===== config.mk =====
export PLATFORM = ihp-sg13g2
export DESIGN_NAME = pwm_capture
export DESIGN_NICKNAME = d
export VERILOG_FILES = /design/src/rtl/pwm_pkg.sv /design/src/rtl/pwm_sync_edge.sv /design/src/rtl/pwm_capture.sv
export SDC_FILE = /design/constraint.sdc
export NUM_CORES = 1
export LEC_CHECK = 0
export BUFFER_PORTS_ARGS = -buffer_cell sg13g2_buf_2
export CAP_MARGIN = 20
export CORE_MARGIN = 25
export CORE_UTILIZATION = 60
export DETAILED_ROUTE_END_ITERATION = 16
export PLACE_DENSITY = 0.85
export SYNTH_ARGS = -nofsm -noshare
export SYNTH_HDL_FRONTEND = slang
export SYNTH_SLANG_ARGS = --single-unit

===== constraint.sdc =====
create_clock -name clk -period 1.8 [get_ports clk]
set_clock_uncertainty 0.1 [all_clocks]
set_input_delay 0.27 -clock clk [delete_from_list [all_inputs] [get_ports clk]]
set_output_delay 0.27 -clock clk [all_outputs]
set_load 0.005 [all_outputs]

===== src/rtl/pwm_pkg.sv =====
// Shared types and constants for the PWM capture block.
package pwm_pkg;

    typedef enum logic [1:0] {
        IDLE = 2'd0,
        HIGH = 2'd1,
        LOW  = 2'd2
    } pwm_cap_state_t;

    localparam int unsigned SYNC_STAGES = 2;
    localparam int unsigned FILT_LEN    = 3;

endpackage


===== src/rtl/pwm_sync_edge.sv =====
// Synchronises the asynchronous PWM input and produces single-cycle rise/fall strobes.
// With PWM_CAPTURE_GLITCH_FILTER_EN defined, a FILT_LEN-sample majority-free level filter precedes edge detection.
module pwm_sync_edge
    import pwm_pkg::*;
(
    input  logic clk,
    input  logic rst,
    input  logic pwm_in,
    output logic rise_c,
    output logic fall_c
);

    logic [SYNC_STAGES-1:0] sync_q;
    logic                   s;

    // Plain shift-register synchroniser; the last stage is the usable level.
    always_ff @(posedge clk) begin
        if (rst) begin
            sync_q <= '0;
        end else begin
            sync_q <= {sync_q[SYNC_STAGES-2:0], pwm_in};
        end
    end

    assign s = sync_q[SYNC_STAGES-1];

`ifdef PWM_CAPTURE_GLITCH_FILTER_EN
    logic [FILT_LEN-2:0] hist_q;
    logic [FILT_LEN-1:0] win;
    logic                filt_q;

    assign win = {hist_q, s};

    // Level follows s only once the whole window agrees, so short pulses and gaps vanish.
    always_ff @(posedge clk) begin
        if (rst) begin
            hist_q <= '0;
            filt_q <= 1'b0;
        end else begin
            hist_q <= win[FILT_LEN-2:0];
            if (&win) begin
                filt_q <= 1'b1;
            end else if (~|win) begin
                filt_q <= 1'b0;
            end
        end
    end

    assign rise_c = (&win) & ~filt_q;
    assign fall_c = (~|win) & filt_q;
`else
    logic s_d;

    always_ff @(posedge clk) begin
        if (rst) begin
            s_d <= 1'b0;
        end else begin
            s_d <= s;
        end
    end

    assign rise_c = s & ~s_d;
    assign fall_c = ~s & s_d;
`endif

endmodule


===== src/rtl/pwm_capture.sv =====
// Measures PWM period and high time in clk cycles, reporting once per complete period.
// Optional input glitch filter: define PWM_CAPTURE_GLITCH_FILTER_EN.
module pwm_capture
    import pwm_pkg::*;
#(
    parameter int unsigned CNT_BITS = 8
) (
    input  logic                clk,
    input  logic                rst,
    input  logic                en,
    input  logic                pwm_in,
    output logic [CNT_BITS-1:0] period,
    output logic [CNT_BITS-1:0] high_time,
    output logic                valid,
    output logic                ovf
);

    localparam logic [CNT_BITS-1:0] CNT_MAX = '1;

    logic rise_c;
    logic fall_c;

    pwm_cap_state_t      state_q, state_d;
    logic [CNT_BITS-1:0] cnt_q, cnt_d;
    logic [CNT_BITS-1:0] hi_lat_q, hi_lat_d;
    logic [CNT_BITS-1:0] period_d, high_time_d;
    logic                valid_d, ovf_d;
    logic                at_max;

    pwm_sync_edge u_sync_edge (
        .clk    (clk),
        .rst    (rst),
        .pwm_in (pwm_in),
        .rise_c (rise_c),
        .fall_c (fall_c)
    );

    assign at_max = (cnt_q == CNT_MAX);

    always_ff @(posedge clk) begin
        if (rst) begin
            state_q   <= IDLE;
            cnt_q     <= '0;
            hi_lat_q  <= '0;
            period    <= '0;
            high_time <= '0;
            valid     <= 1'b0;
            ovf       <= 1'b0;
        end else begin
            state_q   <= state_d;
            cnt_q     <= cnt_d;
            hi_lat_q  <= hi_lat_d;
            period    <= period_d;
            high_time <= high_time_d;
            valid     <= valid_d;
            ovf       <= ovf_d;
        end
    end

    // Next-state and measurement update; a closing rise always beats saturation.
    always_comb begin
        state_d     = state_q;
        cnt_d       = cnt_q;
        hi_lat_d    = hi_lat_q;
        period_d    = period;
        high_time_d = high_time;
        valid_d     = 1'b0;
        ovf_d       = 1'b0;

        if (!en) begin
            state_d = IDLE;
        end else begin
            case (state_q)
                IDLE: begin
                    if (rise_c) begin
                        cnt_d   = CNT_BITS'(1);
                        state_d = HIGH;
                    end
                end
                HIGH: begin
                    if (fall_c) begin
                        hi_lat_d = cnt_q;
                        cnt_d    = at_max ? cnt_q : cnt_q + 1'b1;
                        state_d  = LOW;
                    end else if (at_max) begin
                        ovf_d   = 1'b1;
                        state_d = IDLE;
                    end else begin
                        cnt_d = cnt_q + 1'b1;
                    end
                end
                LOW: begin
                    if (rise_c) begin
                        period_d    = cnt_q;
                        high_time_d = hi_lat_q;
                        valid_d     = 1'b1;
                        cnt_d       = CNT_BITS'(1);
                        state_d     = HIGH;
                    end else if (at_max) begin
                        ovf_d   = 1'b1;
                        state_d = IDLE;
                    end else begin
                        cnt_d = cnt_q + 1'b1;
                    end
                end
                default: begin
                    state_d = IDLE;
                end
            endcase
        end
    end

endmodule

==> impl_metrics.yaml, run 1 <==
run_status:
  status: "complete, no violations"
critical_path:
  critPathLaunchType: "flop"
  cp_num_buf_inv: 1
  slowest_delay_ns: 0.34
  cp_data_arrival_time_ns: 1.41
  ff2ff_setup_slack_ns: 0.39
  r2r_start: "state_q[0]$_SDFFE_PP0P_"
  crit_type: "reg -> reg"
  worstSetupEndpointType: "flop"
  endpoint: "hi_lat_q[4]$_SDFFE_PP0P_"
  cp.required_ns: 1.79
  path_max_fanout: 7
  timing.rr.end: "hi_lat_q[4]$_SDFFE_PP0P_"
  path_delay_family: "simple AND/OR/NAND/NOR gates"
  crit_chain: "nor2b_1 -> nand3_1 -> buf_1 -> or2_1 -> a21oi_1"
  worst-path-stages: 5
  critPathLaunch: "state_q[0]$_SDFFE_PP0P_"
  rr_worst_depth: 5
  crit_slowest_cell: "nand3_1"
clocking:
  cts_hold_buf: 0
  cts_tree: "done"
  cts_resized: 0
  htree_levels: 3
  clockBufferDepth: 2
  cts_made_buffers: 9
  numClockSinks: 39
  clock_latency_ns: 0.22
  cts_setup_buffers: 0
  ctsRootBufferMaster: "buf_4"
  path_clk_slew_ns: 0.04
route:
  drt-total-wl_um: 5220
  drc: 0
  antenna_left: 0
  vias: 1425
  drt_iter0_markers: 71
  via_per_inst: 5.44
  first_pass_iters: 4
  routedWlPerCell_um: 19.9
final_layout:
  layout_common_cells: "nand2_1 (45), dfrbpq_1 (39), tiehi (39)"
  drive_gt1_share_pct: 12.2
  final_core_util_pct: 73.5
  final_cells: 262
  diodes: 0
  layout_commonest_cell: "nand2_1"
  nNetsFinal: 267
  area_growth_pct: 18.9
min_path:
  whs_path_depth: 2
  hold_path_class: "in -> reg"
timing:
  drv_fanout: 0
  fin_crit_sh_pct: 78.6
  setup_violations: 0
  slew_headroom_pct: 85.9
  hold_slack_ns: 0.0987
  setup_ws_ns: 0.385
  final_max_slew_viol_count: 0
  hold_viol: 0
  rsz0062_at_grt: "false"
  setup_tns_ns: 0
  fmax_mhz: 707
  max_slew.worst_pin.slew_ns: 0.354
  period_minus_slack_ns: 1.41
place:
  place_ws_ns: 0.402
  portBuffers: 21
  dp.cells: 252
  gp_congestion: 0.467
  hpwl_um: 4100
yosys:
  synth_xor_area_share_pct: 0
  yosysWarnings: 1
  netlist-cell-type-count: 26
  synthSimpleGateAreaFrac_pct: 24.5
  seq_area_frac_synth_pct: 58.9
  synthMuxAreaShare_pct: 1.73
  synth_compound_area_share_pct: 11.4
  synth_cells: 191
  syn_avg_cell_area_um2: 17.0
  synth-seq-cells: 39
  synth_comb_area_leader: "simple AND/OR/NAND/NOR gates"
  synthesis.area_mm2: 0.00324
flow_run:
  cap_violations: 0
global_route:
  grt_overflow_total: 0
  grt_max_degree: 9
  grt_pass1_wl_um: 8640
  grt_pass1_vias: 1448
  antenna_found_initial: 0
  grt_usage_pct: 5.01
die:
  tapCellCount: 0
  core_mm2: 0.00524
  initial_core_util_pct: 61.9
  row_count: 19
  dieWidth_um: 124
  die_area_mm2: 0.0153
  die_h_um: 124
  ios: 22
power:
  leakagePower_nw: 99.1
  ir_drop_uv: 3620
  powerDensity_mw_per_mm2: 410
-- state kept, by name, indices dropped and copies added, names as in the netlist --
name,count
cnt_q,8
hi_lat_q,8
high_time,8
period,8
state_q,2
u_sync_edge.sync_q,2
ovf,1
u_sync_edge.s_d,1
valid,1
-- metrics by stage --
stage	area, µm²	power [W]
floorplan	3520	0.00122
finish	3850	0.00158
CTS	3850	0.00159
global placement	3720	0.00123
detailed placement	3720	0.00123
global route	3850	0.00163
-- worst min path at each step --
stage	from	endpoint	slack, ns
3_3_place_gp	u_sync_edge.sync_q[0]$_SDFF_PP0_	u_sync_edge.sync_q[1]$_SDFF_PP0_	0.16
2_1_floorplan	u_sync_edge.sync_q[0]$_SDFF_PP0_	u_sync_edge.sync_q[1]$_SDFF_PP0_	0.15
5_1_grt	pwm_in	u_sync_edge.sync_q[0]$_SDFF_PP0_	0.08
4_1_cts	pwm_in	u_sync_edge.sync_q[0]$_SDFF_PP0_	0.09
6_report	pwm_in	u_sync_edge.sync_q[0]$_SDFF_PP0_	0.1
3_5_place_dp	u_sync_edge.sync_q[0]$_SDFF_PP0_	u_sync_edge.sync_q[1]$_SDFF_PP0_	0.16
-- cell type report --
type / count / area [µm²]
Inverter: 6 / 32.7
Tie cell: 39 / 283
Clock inverter: 1 / 5.44
Timing Repair Buffer: 32 / 270
Fill cell: 254 / 1390
Sequential cell: 39 / 1910
Multi-Input combinational cell: 136 / 1220
Clock buffer: 9 / 131
-- cell usage after synthesis --
| library cell | instances | share of area, % |
|---|---|---|
| a21o_1 | 1 | 0.39 |
| a21oi_1 | 28 | 7.8 |
| a221oi_1 | 1 | 0.45 |
| a22oi_1 | 4 | 1.3 |
| and2_1 | 5 | 1.4 |
| and3_1 | 2 | 0.78 |
| and4_1 | 1 | 0.45 |
| and4_2 | 1 | 0.50 |
| buf_1 | 6 | 1.3 |
| buf_2 | 3 | 0.84 |
| dfrbpq_1 | 39 | 59 |
| inv_1 | 6 | 1.0 |
| mux2_1 | 2 | 1.1 |
| mux2_2 | 1 | 0.62 |
| nand2_1 | 45 | 10 |
| nand2b_1 | 4 | 1.1 |
| nand3_1 | 4 | 1.1 |
| nand3b_1 | 2 | 0.78 |
| nand4_1 | 3 | 1.0 |
| nor2_1 | 7 | 1.6 |
| nor2b_1 | 10 | 2.8 |
| nor3_1 | 5 | 1.4 |
| o21ai_1 | 5 | 1.4 |
| or2_1 | 4 | 1.1 |
| or3_1 | 1 | 0.39 |
| tiehi | 1 | 0.22 |
-- worst register-to-register path: stages (launching register included) --
cell,delay [ns]
dfrbpq_1,0.23
nor2b_1,0.22
nand3_1,0.34
buf_1,0.20
or2_1,0.13
a21oi_1,0.07
-- where the power goes --
part | switching, W | internal (W)
combinational | 0.0000261 | 0.0000106
clock | 0.000181 | 0.000184
sequential | 0.00000230 | 0.00117
total | 0.000209 | 0.00137
-- cell families (layout without fill, tap and decap cells) --
kind of cell | count (synthesis) | in the layout
simple gates | 94 | 94
compound gates | 39 | 39
other cells | 1 | 39
flops | 39 | 39
buf+inv | 15 | 48
mux | 3 | 3
-- metal layers --
layer / share of wire (%) / GRT usage (%) / vias to the layer above / wire length [µm]
Metal2: 55 / 14.0 / 601 / 2880
Metal5: 0 / 0 / - / 0
Metal1: - / - / 780 / -
Metal4: 5.0 / 0.208 / 0 / 259
Metal3: 40 / 6.75 / 44 / 2080
Power figures use the tool's default switching activity.
==> run 2: changes to the inputs <==
--- a/config.mk
+++ b/config.mk
@@ -8,9 +8,9 @@
 export BUFFER_PORTS_ARGS = -buffer_cell sg13g2_buf_2
 export CAP_MARGIN = 20
 export CORE_MARGIN = 25
-export CORE_UTILIZATION = 60
+export CORE_UTILIZATION = 57
 export DETAILED_ROUTE_END_ITERATION = 16
-export PLACE_DENSITY = 0.85
+export PLACE_DENSITY = 0.81
 export SYNTH_ARGS = -nofsm -noshare
 export SYNTH_HDL_FRONTEND = slang
 export SYNTH_SLANG_ARGS = --single-unit
==> constraint.sdc (replaced) <==
create_clock -name clk -period 1.45 [get_ports clk]
set_clock_uncertainty 0.1 [all_clocks]
set_input_delay 0.2175 -clock clk [delete_from_list [all_inputs] [get_ports clk]]
set_output_delay 0.2175 -clock clk [all_outputs]
set_load 0.005 [all_outputs]
==> run 2 against run 1 <==
Cell count increased by 1.1%. Worst setup slack got worse by 0.25 ns. Combinational power increased by 25%. Die area increased by 3.1%. Sequential power increased by 24%. Critical path type unchanged.
==> impl_metrics.yaml, run 2 (same netlist as run 1, synthesis figures left out) <==
run_status:
  status: "complete, no violations"
route:
  via_per_inst: 5.32
  antenna_left: 0
  vias: 1410
  routedWlPerCell_um: 19.8
  drc: 0
  drt-total-wl_um: 5260
  first_pass_iters: 4
  drt_iter0_markers: 94
final_layout:
  layout_commonest_cell: "nand2_1"
  layout_common_cells: "nand2_1 (45), dfrbpq_1 (39), tiehi (39)"
  fillers: 263
  final_core_util_pct: 72.5
  area_growth_pct: 20.3
  final_cells: 265
  diodes: 0
  nNetsFinal: 270
  drive_gt1_share_pct: 13.2
power:
  leakagePower_nw: 108
  power_frac_seq_pct: 74.5
  switching_share_pct: 13.2
  total_power_w: 0.00196
  p_clk_share_pct: 23.1
  ir_drop_uv: 5920
  powerDensity_mw_per_mm2: 502
  p_sw_w: 0.000259
  pwr-share-comb_pct: 2.3
  p_int_w: 0.00170
timing:
  hold_viol: 0
  drv_fanout: 0
  final_max_slew_viol_count: 0
  slew_headroom_pct: 85.5
  fmax_mhz: 763
  max_slew.worst_pin.slew_ns: 0.363
  setup_tns_ns: 0
  period_minus_slack_ns: 1.31
  rsz0062_at_grt: "false"
  fin_crit_sh_pct: 90.4
  setup_violations: 0
place:
  hpwl_um: 4250
  portBuffers: 21
  dp.cells: 255
  gp_congestion: 0.495
min_path:
  hold_path_class: "in -> reg"
clocking:
  clock_latency_ns: 0.22
  numClockSinks: 39
  path_clk_slew_ns: 0.04
  cts_made_buffers: 9
  clockBufferDepth: 2
  cts_tree: "done"
  cts_resized: 0
  htree_levels: 3
  cts_setup_buffers: 0
  ctsRootBufferMaster: "buf_4"
  cts_hold_buf: 0
global_route:
  grt_usage_pct: 4.87
  grt_pass1_wl_um: 8480
  grt_overflow_total: 0
  grt_pass1_vias: 1440
  grt_max_degree: 9
  antenna_found_initial: 0
die:
  dieWidth_um: 125
  row_count: 19
  core_mm2: 0.00538
  die_h_um: 125
  tapCellCount: 0
  ios: 22
  die_area_mm2: 0.0157
  initial_core_util_pct: 60.3
critical_path:
  worstSetupEndpointType: "flop"
  critPathLaunchType: "flop"
  crit_type: "reg -> reg"
  path_max_fanout: 6
  cp.required_ns: 1.43
  cp_data_arrival_time_ns: 1.29
flow_run:
  cap_violations: 0
-- run 2: metrics by stage --
stage	instance area, µm²	hold WS [ns]	worst slack, ns
after floorplan	3520	0.146	0.315
after global placement	3760	0.153	0.179
after detailed placement	3760	0.153	0.139
after CTS	3900	0.0370	0.119
after global routing	3900	0.0295	0.00260
final	3900	0.0516	0.139
-- run 2: layout make-up --
type / count / area, µm² / share of cell area, %
Multi-Input combinational cell: 136 / 1220 / 31.3
Clock buffer: 9 / 131 / 3.35
Clock inverter: 1 / 5.44 / 0.140
Sequential cell: 39 / 1910 / 49.0
Tie cell: 39 / 283 / 7.26
Timing Repair Buffer: 35 / 318 / 8.14
Inverter: 6 / 32.7 / 0.837
-- run 2: per-layer routing --
metal / vias to the layer above / routed length [µm] / GRT usage [%] / share of wire, %
Metal3: 21 / 2350 / 7.92 / 45
Metal1: 784 / - / - / -
Metal2: 603 / 2740 / 12.0 / 52
Metal4: 2 / 162 / 0 / 3.1
Metal5: - / 7 / 0 / 0.13
-- run 2: worst paths after layout --
check,startpoint,endpoint,slack [ns],cells after the start
max,state_q[0]$_SDFFE_PP0P_,hi_lat_q[4]$_SDFFE_PP0P_,0.14,5
min,pwm_in,u_sync_edge.sync_q[0]$_SDFF_PP0_,0.05,2
max reg2reg,state_q[0]$_SDFFE_PP0P_,hi_lat_q[4]$_SDFFE_PP0P_,0.14,5
min reg2reg,u_sync_edge.sync_q[0]$_SDFF_PP0_,u_sync_edge.sync_q[1]$_SDFF_PP0_,0.16,1
-- run 2: power groups by stage --
| stage | Sequential (W) | Combinational [W] | Clock [W] |
|---|---|---|---|
| final | 0.00146 | 0.0000457 | 0.000453 |
| after global placement | 0.00148 | 0.0000432 | 0 |
| after global routing | 0.00146 | 0.0000529 | 0.000515 |
| after floorplan | 0.00148 | 0.0000329 | 0 |
| after CTS | 0.00146 | 0.0000435 | 0.000473 |
| after detailed placement | 0.00148 | 0.0000434 | 0 |
-- run 2: worst max-delay path, cell delays in order, from the launching register on --
cell and delay (ns):
dfrbpq_1 0.23, nor2b_1 0.20, nand3_1 0.29, buf_1 0.16, or2_1 0.11, a21oi_1 0.08
==> run 3: changes to the inputs <==
--- a/config.mk
+++ b/config.mk
@@ -8,9 +8,8 @@
 export BUFFER_PORTS_ARGS = -buffer_cell sg13g2_buf_2
 export CAP_MARGIN = 20
 export CORE_MARGIN = 25
-export CORE_UTILIZATION = 57
+export CORE_UTILIZATION = 28
 export DETAILED_ROUTE_END_ITERATION = 16
-export PLACE_DENSITY = 0.81
 export SYNTH_ARGS = -nofsm -noshare
 export SYNTH_HDL_FRONTEND = slang
 export SYNTH_SLANG_ARGS = --single-unit
==> run 3 against run 2 <==
Flip-flop and latch count stayed put. Highest routed layer is now Metal4. Die area is 58% higher. Worst hold slack worse by 0.011 ns.
==> impl_metrics.yaml, run 3 (same netlist as run 1, synthesis figures left out) <==
critical_path:
  critPathLaunchType: "flop"
  cp_num_buf_inv: 0
  critPathLaunch: "state_q[1]$_SDFFE_PP0P_"
  endpoint: "cnt_q[3]$_SDFFE_PP0P_"
  slowest_delay_ns: 0.22
  rr_worst_depth: 5
  cp_data_arrival_time_ns: 1.23
  path_delay_family: "simple AND/OR/NAND/NOR gates"
  worstSetupEndpointType: "flop"
  path_max_fanout: 5
  cp.required_ns: 1.44
  worst-path-stages: 5
  timing.rr.end: "cnt_q[3]$_SDFFE_PP0P_"
  ff2ff_setup_slack_ns: 0.22
  r2r_start: "state_q[1]$_SDFFE_PP0P_"
  crit_slowest_cell: "dfrbpq_1"
  crit_chain: "nor2b_1 -> a21oi_1 -> nor2_1 -> nand4_1 -> a22oi_1"
  crit_type: "reg -> reg"
global_route:
  grt_pass1_vias: 1417
  grt_max_degree: 9
  grt_overflow_total: 0
  grt_pass1_wl_um: 8710
  grt_usage_pct: 3.24
  antenna_found_initial: 0
power:
  leakagePower_nw: 470
  powerDensity_mw_per_mm2: 504
  p_int_w: 0.00170
  power_frac_seq_pct: 74.0
  switching_share_pct: 13.8
  pwr-share-comb_pct: 2.4
  p_sw_w: 0.000272
  p_clk_share_pct: 23.7
  ir_drop_uv: 6400
final_layout:
  drive_gt1_share_pct: 12.6
  multi_input_area_mm2: 0.00122
  area_growth_pct: 20.7
  diodes: 0
  layout_common_cells: "nand2_1 (45), dfrbpq_1 (39), tiehi (39)"
  layout_commonest_cell: "nand2_1"
  register_area_mm2: 0.00191
  final_cells: 269
  fillers: 758
  nNetsFinal: 274
route:
  via_per_inst: 5.28
  vias: 1420
  drc: 0
  drt_iter0_markers: 86
  drt-total-wl_um: 5440
  routedWlPerCell_um: 20.2
  antenna_left: 0
  first_pass_iters: 4
min_path:
  hold_path_class: "in -> reg"
  hold_start: "pwm_in"
timing:
  final_max_slew_viol_count: 0
  hold_slack_ns: 0.0401
  max_slew.worst_pin.slew_ns: 0.218
  drv_fanout: 0
  hold_viol: 0
  slew_headroom_pct: 91.3
  setup_violations: 0
  setup_tns_ns: 0
  period_minus_slack_ns: 1.23
  fin_crit_sh_pct: 85.0
  rsz0062_at_grt: "false"
  fmax_mhz: 811
die:
  row_count: 28
  initial_core_util_pct: 28.6
  ios: 22
  tapCellCount: 0
  dieWidth_um: 158
  die_area_mm2: 0.0248
  core_mm2: 0.0113
  die_h_um: 158
clocking:
  clockBufferDepth: 2
  htree_levels: 3
  cts_made_buffers: 9
  clock_latency_ns: 0.23
  cts_tree: "done"
  numClockSinks: 39
  path_clk_slew_ns: 0.05
  ctsRootBufferMaster: "buf_4"
run_status:
  status: "complete, no violations"
place:
  hpwl_um: 4200
  gp_congestion: 0.453
  portBuffers: 21
  dp.cells: 255
flow_run:
  cap_violations: 0
run 3: through the flow:
step / total power [W] / utilization, % / cell area [µm²] / setup slack, ns
2_1_floorplan: 0.00151 / - / 3520 / 0.315
3_3_place_gp: 0.00152 / 33.0 / 3740 / 0.183
3_5_place_dp: 0.00152 / 33.0 / 3740 / 0.113
4_1_cts: 0.00199 / 34.2 / 3880 / 0.0916
5_1_grt: 0.00204 / 34.5 / 3910 / 0.128
6_report: 0.00197 / 34.5 / 3910 / 0.218
run 3: layer usage:
metal   vias up  track usage (%)  wire length, µm
Metal5        -                0                0
Metal4        0                0              108
Metal1      790                -                -
Metal3       19             5.31             2500
Metal2      611             7.96             2830
run 3: how the worst min path moves through the flow:
stage                                        to  depth (start not counted)  slack (ns)
2_1_floorplan  u_sync_edge.sync_q[1]$_SDFF_PP0_                          1        0.15
3_3_place_gp   u_sync_edge.sync_q[1]$_SDFF_PP0_                          1        0.15
3_5_place_dp   u_sync_edge.sync_q[1]$_SDFF_PP0_                          1        0.15
4_1_cts        u_sync_edge.sync_q[0]$_SDFF_PP0_                          2        0.03
5_1_grt        u_sync_edge.sync_q[0]$_SDFF_PP0_                          2       0.007
6_report       u_sync_edge.sync_q[0]$_SDFF_PP0_                          2        0.04
run 3: final cells by class:
class                      instances  area share [%]
sequential                        39            48.8
multi-input combinational        136            31.2
timing repair buffer              39            8.44
tie                               39            7.23
clock buffer                       9            3.34
inverter                           6           0.834
clock inverter                     1           0.139
run 3: power groups by stage:
stage	clock (W)	sequential, W	combinational, W
floorplan	0	0.00148	0.0000329
global placement	0	0.00148	0.0000450
detailed placement	0	0.00148	0.0000452
CTS	0.000487	0.00146	0.0000453
global route	0.000533	0.00146	0.0000536
finish	0.000467	0.00146	0.0000468
run 3: repair_timing:
action	4_1_cts	5_1_grt
resized for setup	0	0
setup buffers	0	4
hold buffers	0	0
endpoints found under the hold margin	0	0
setup endpoints to repair	0	2
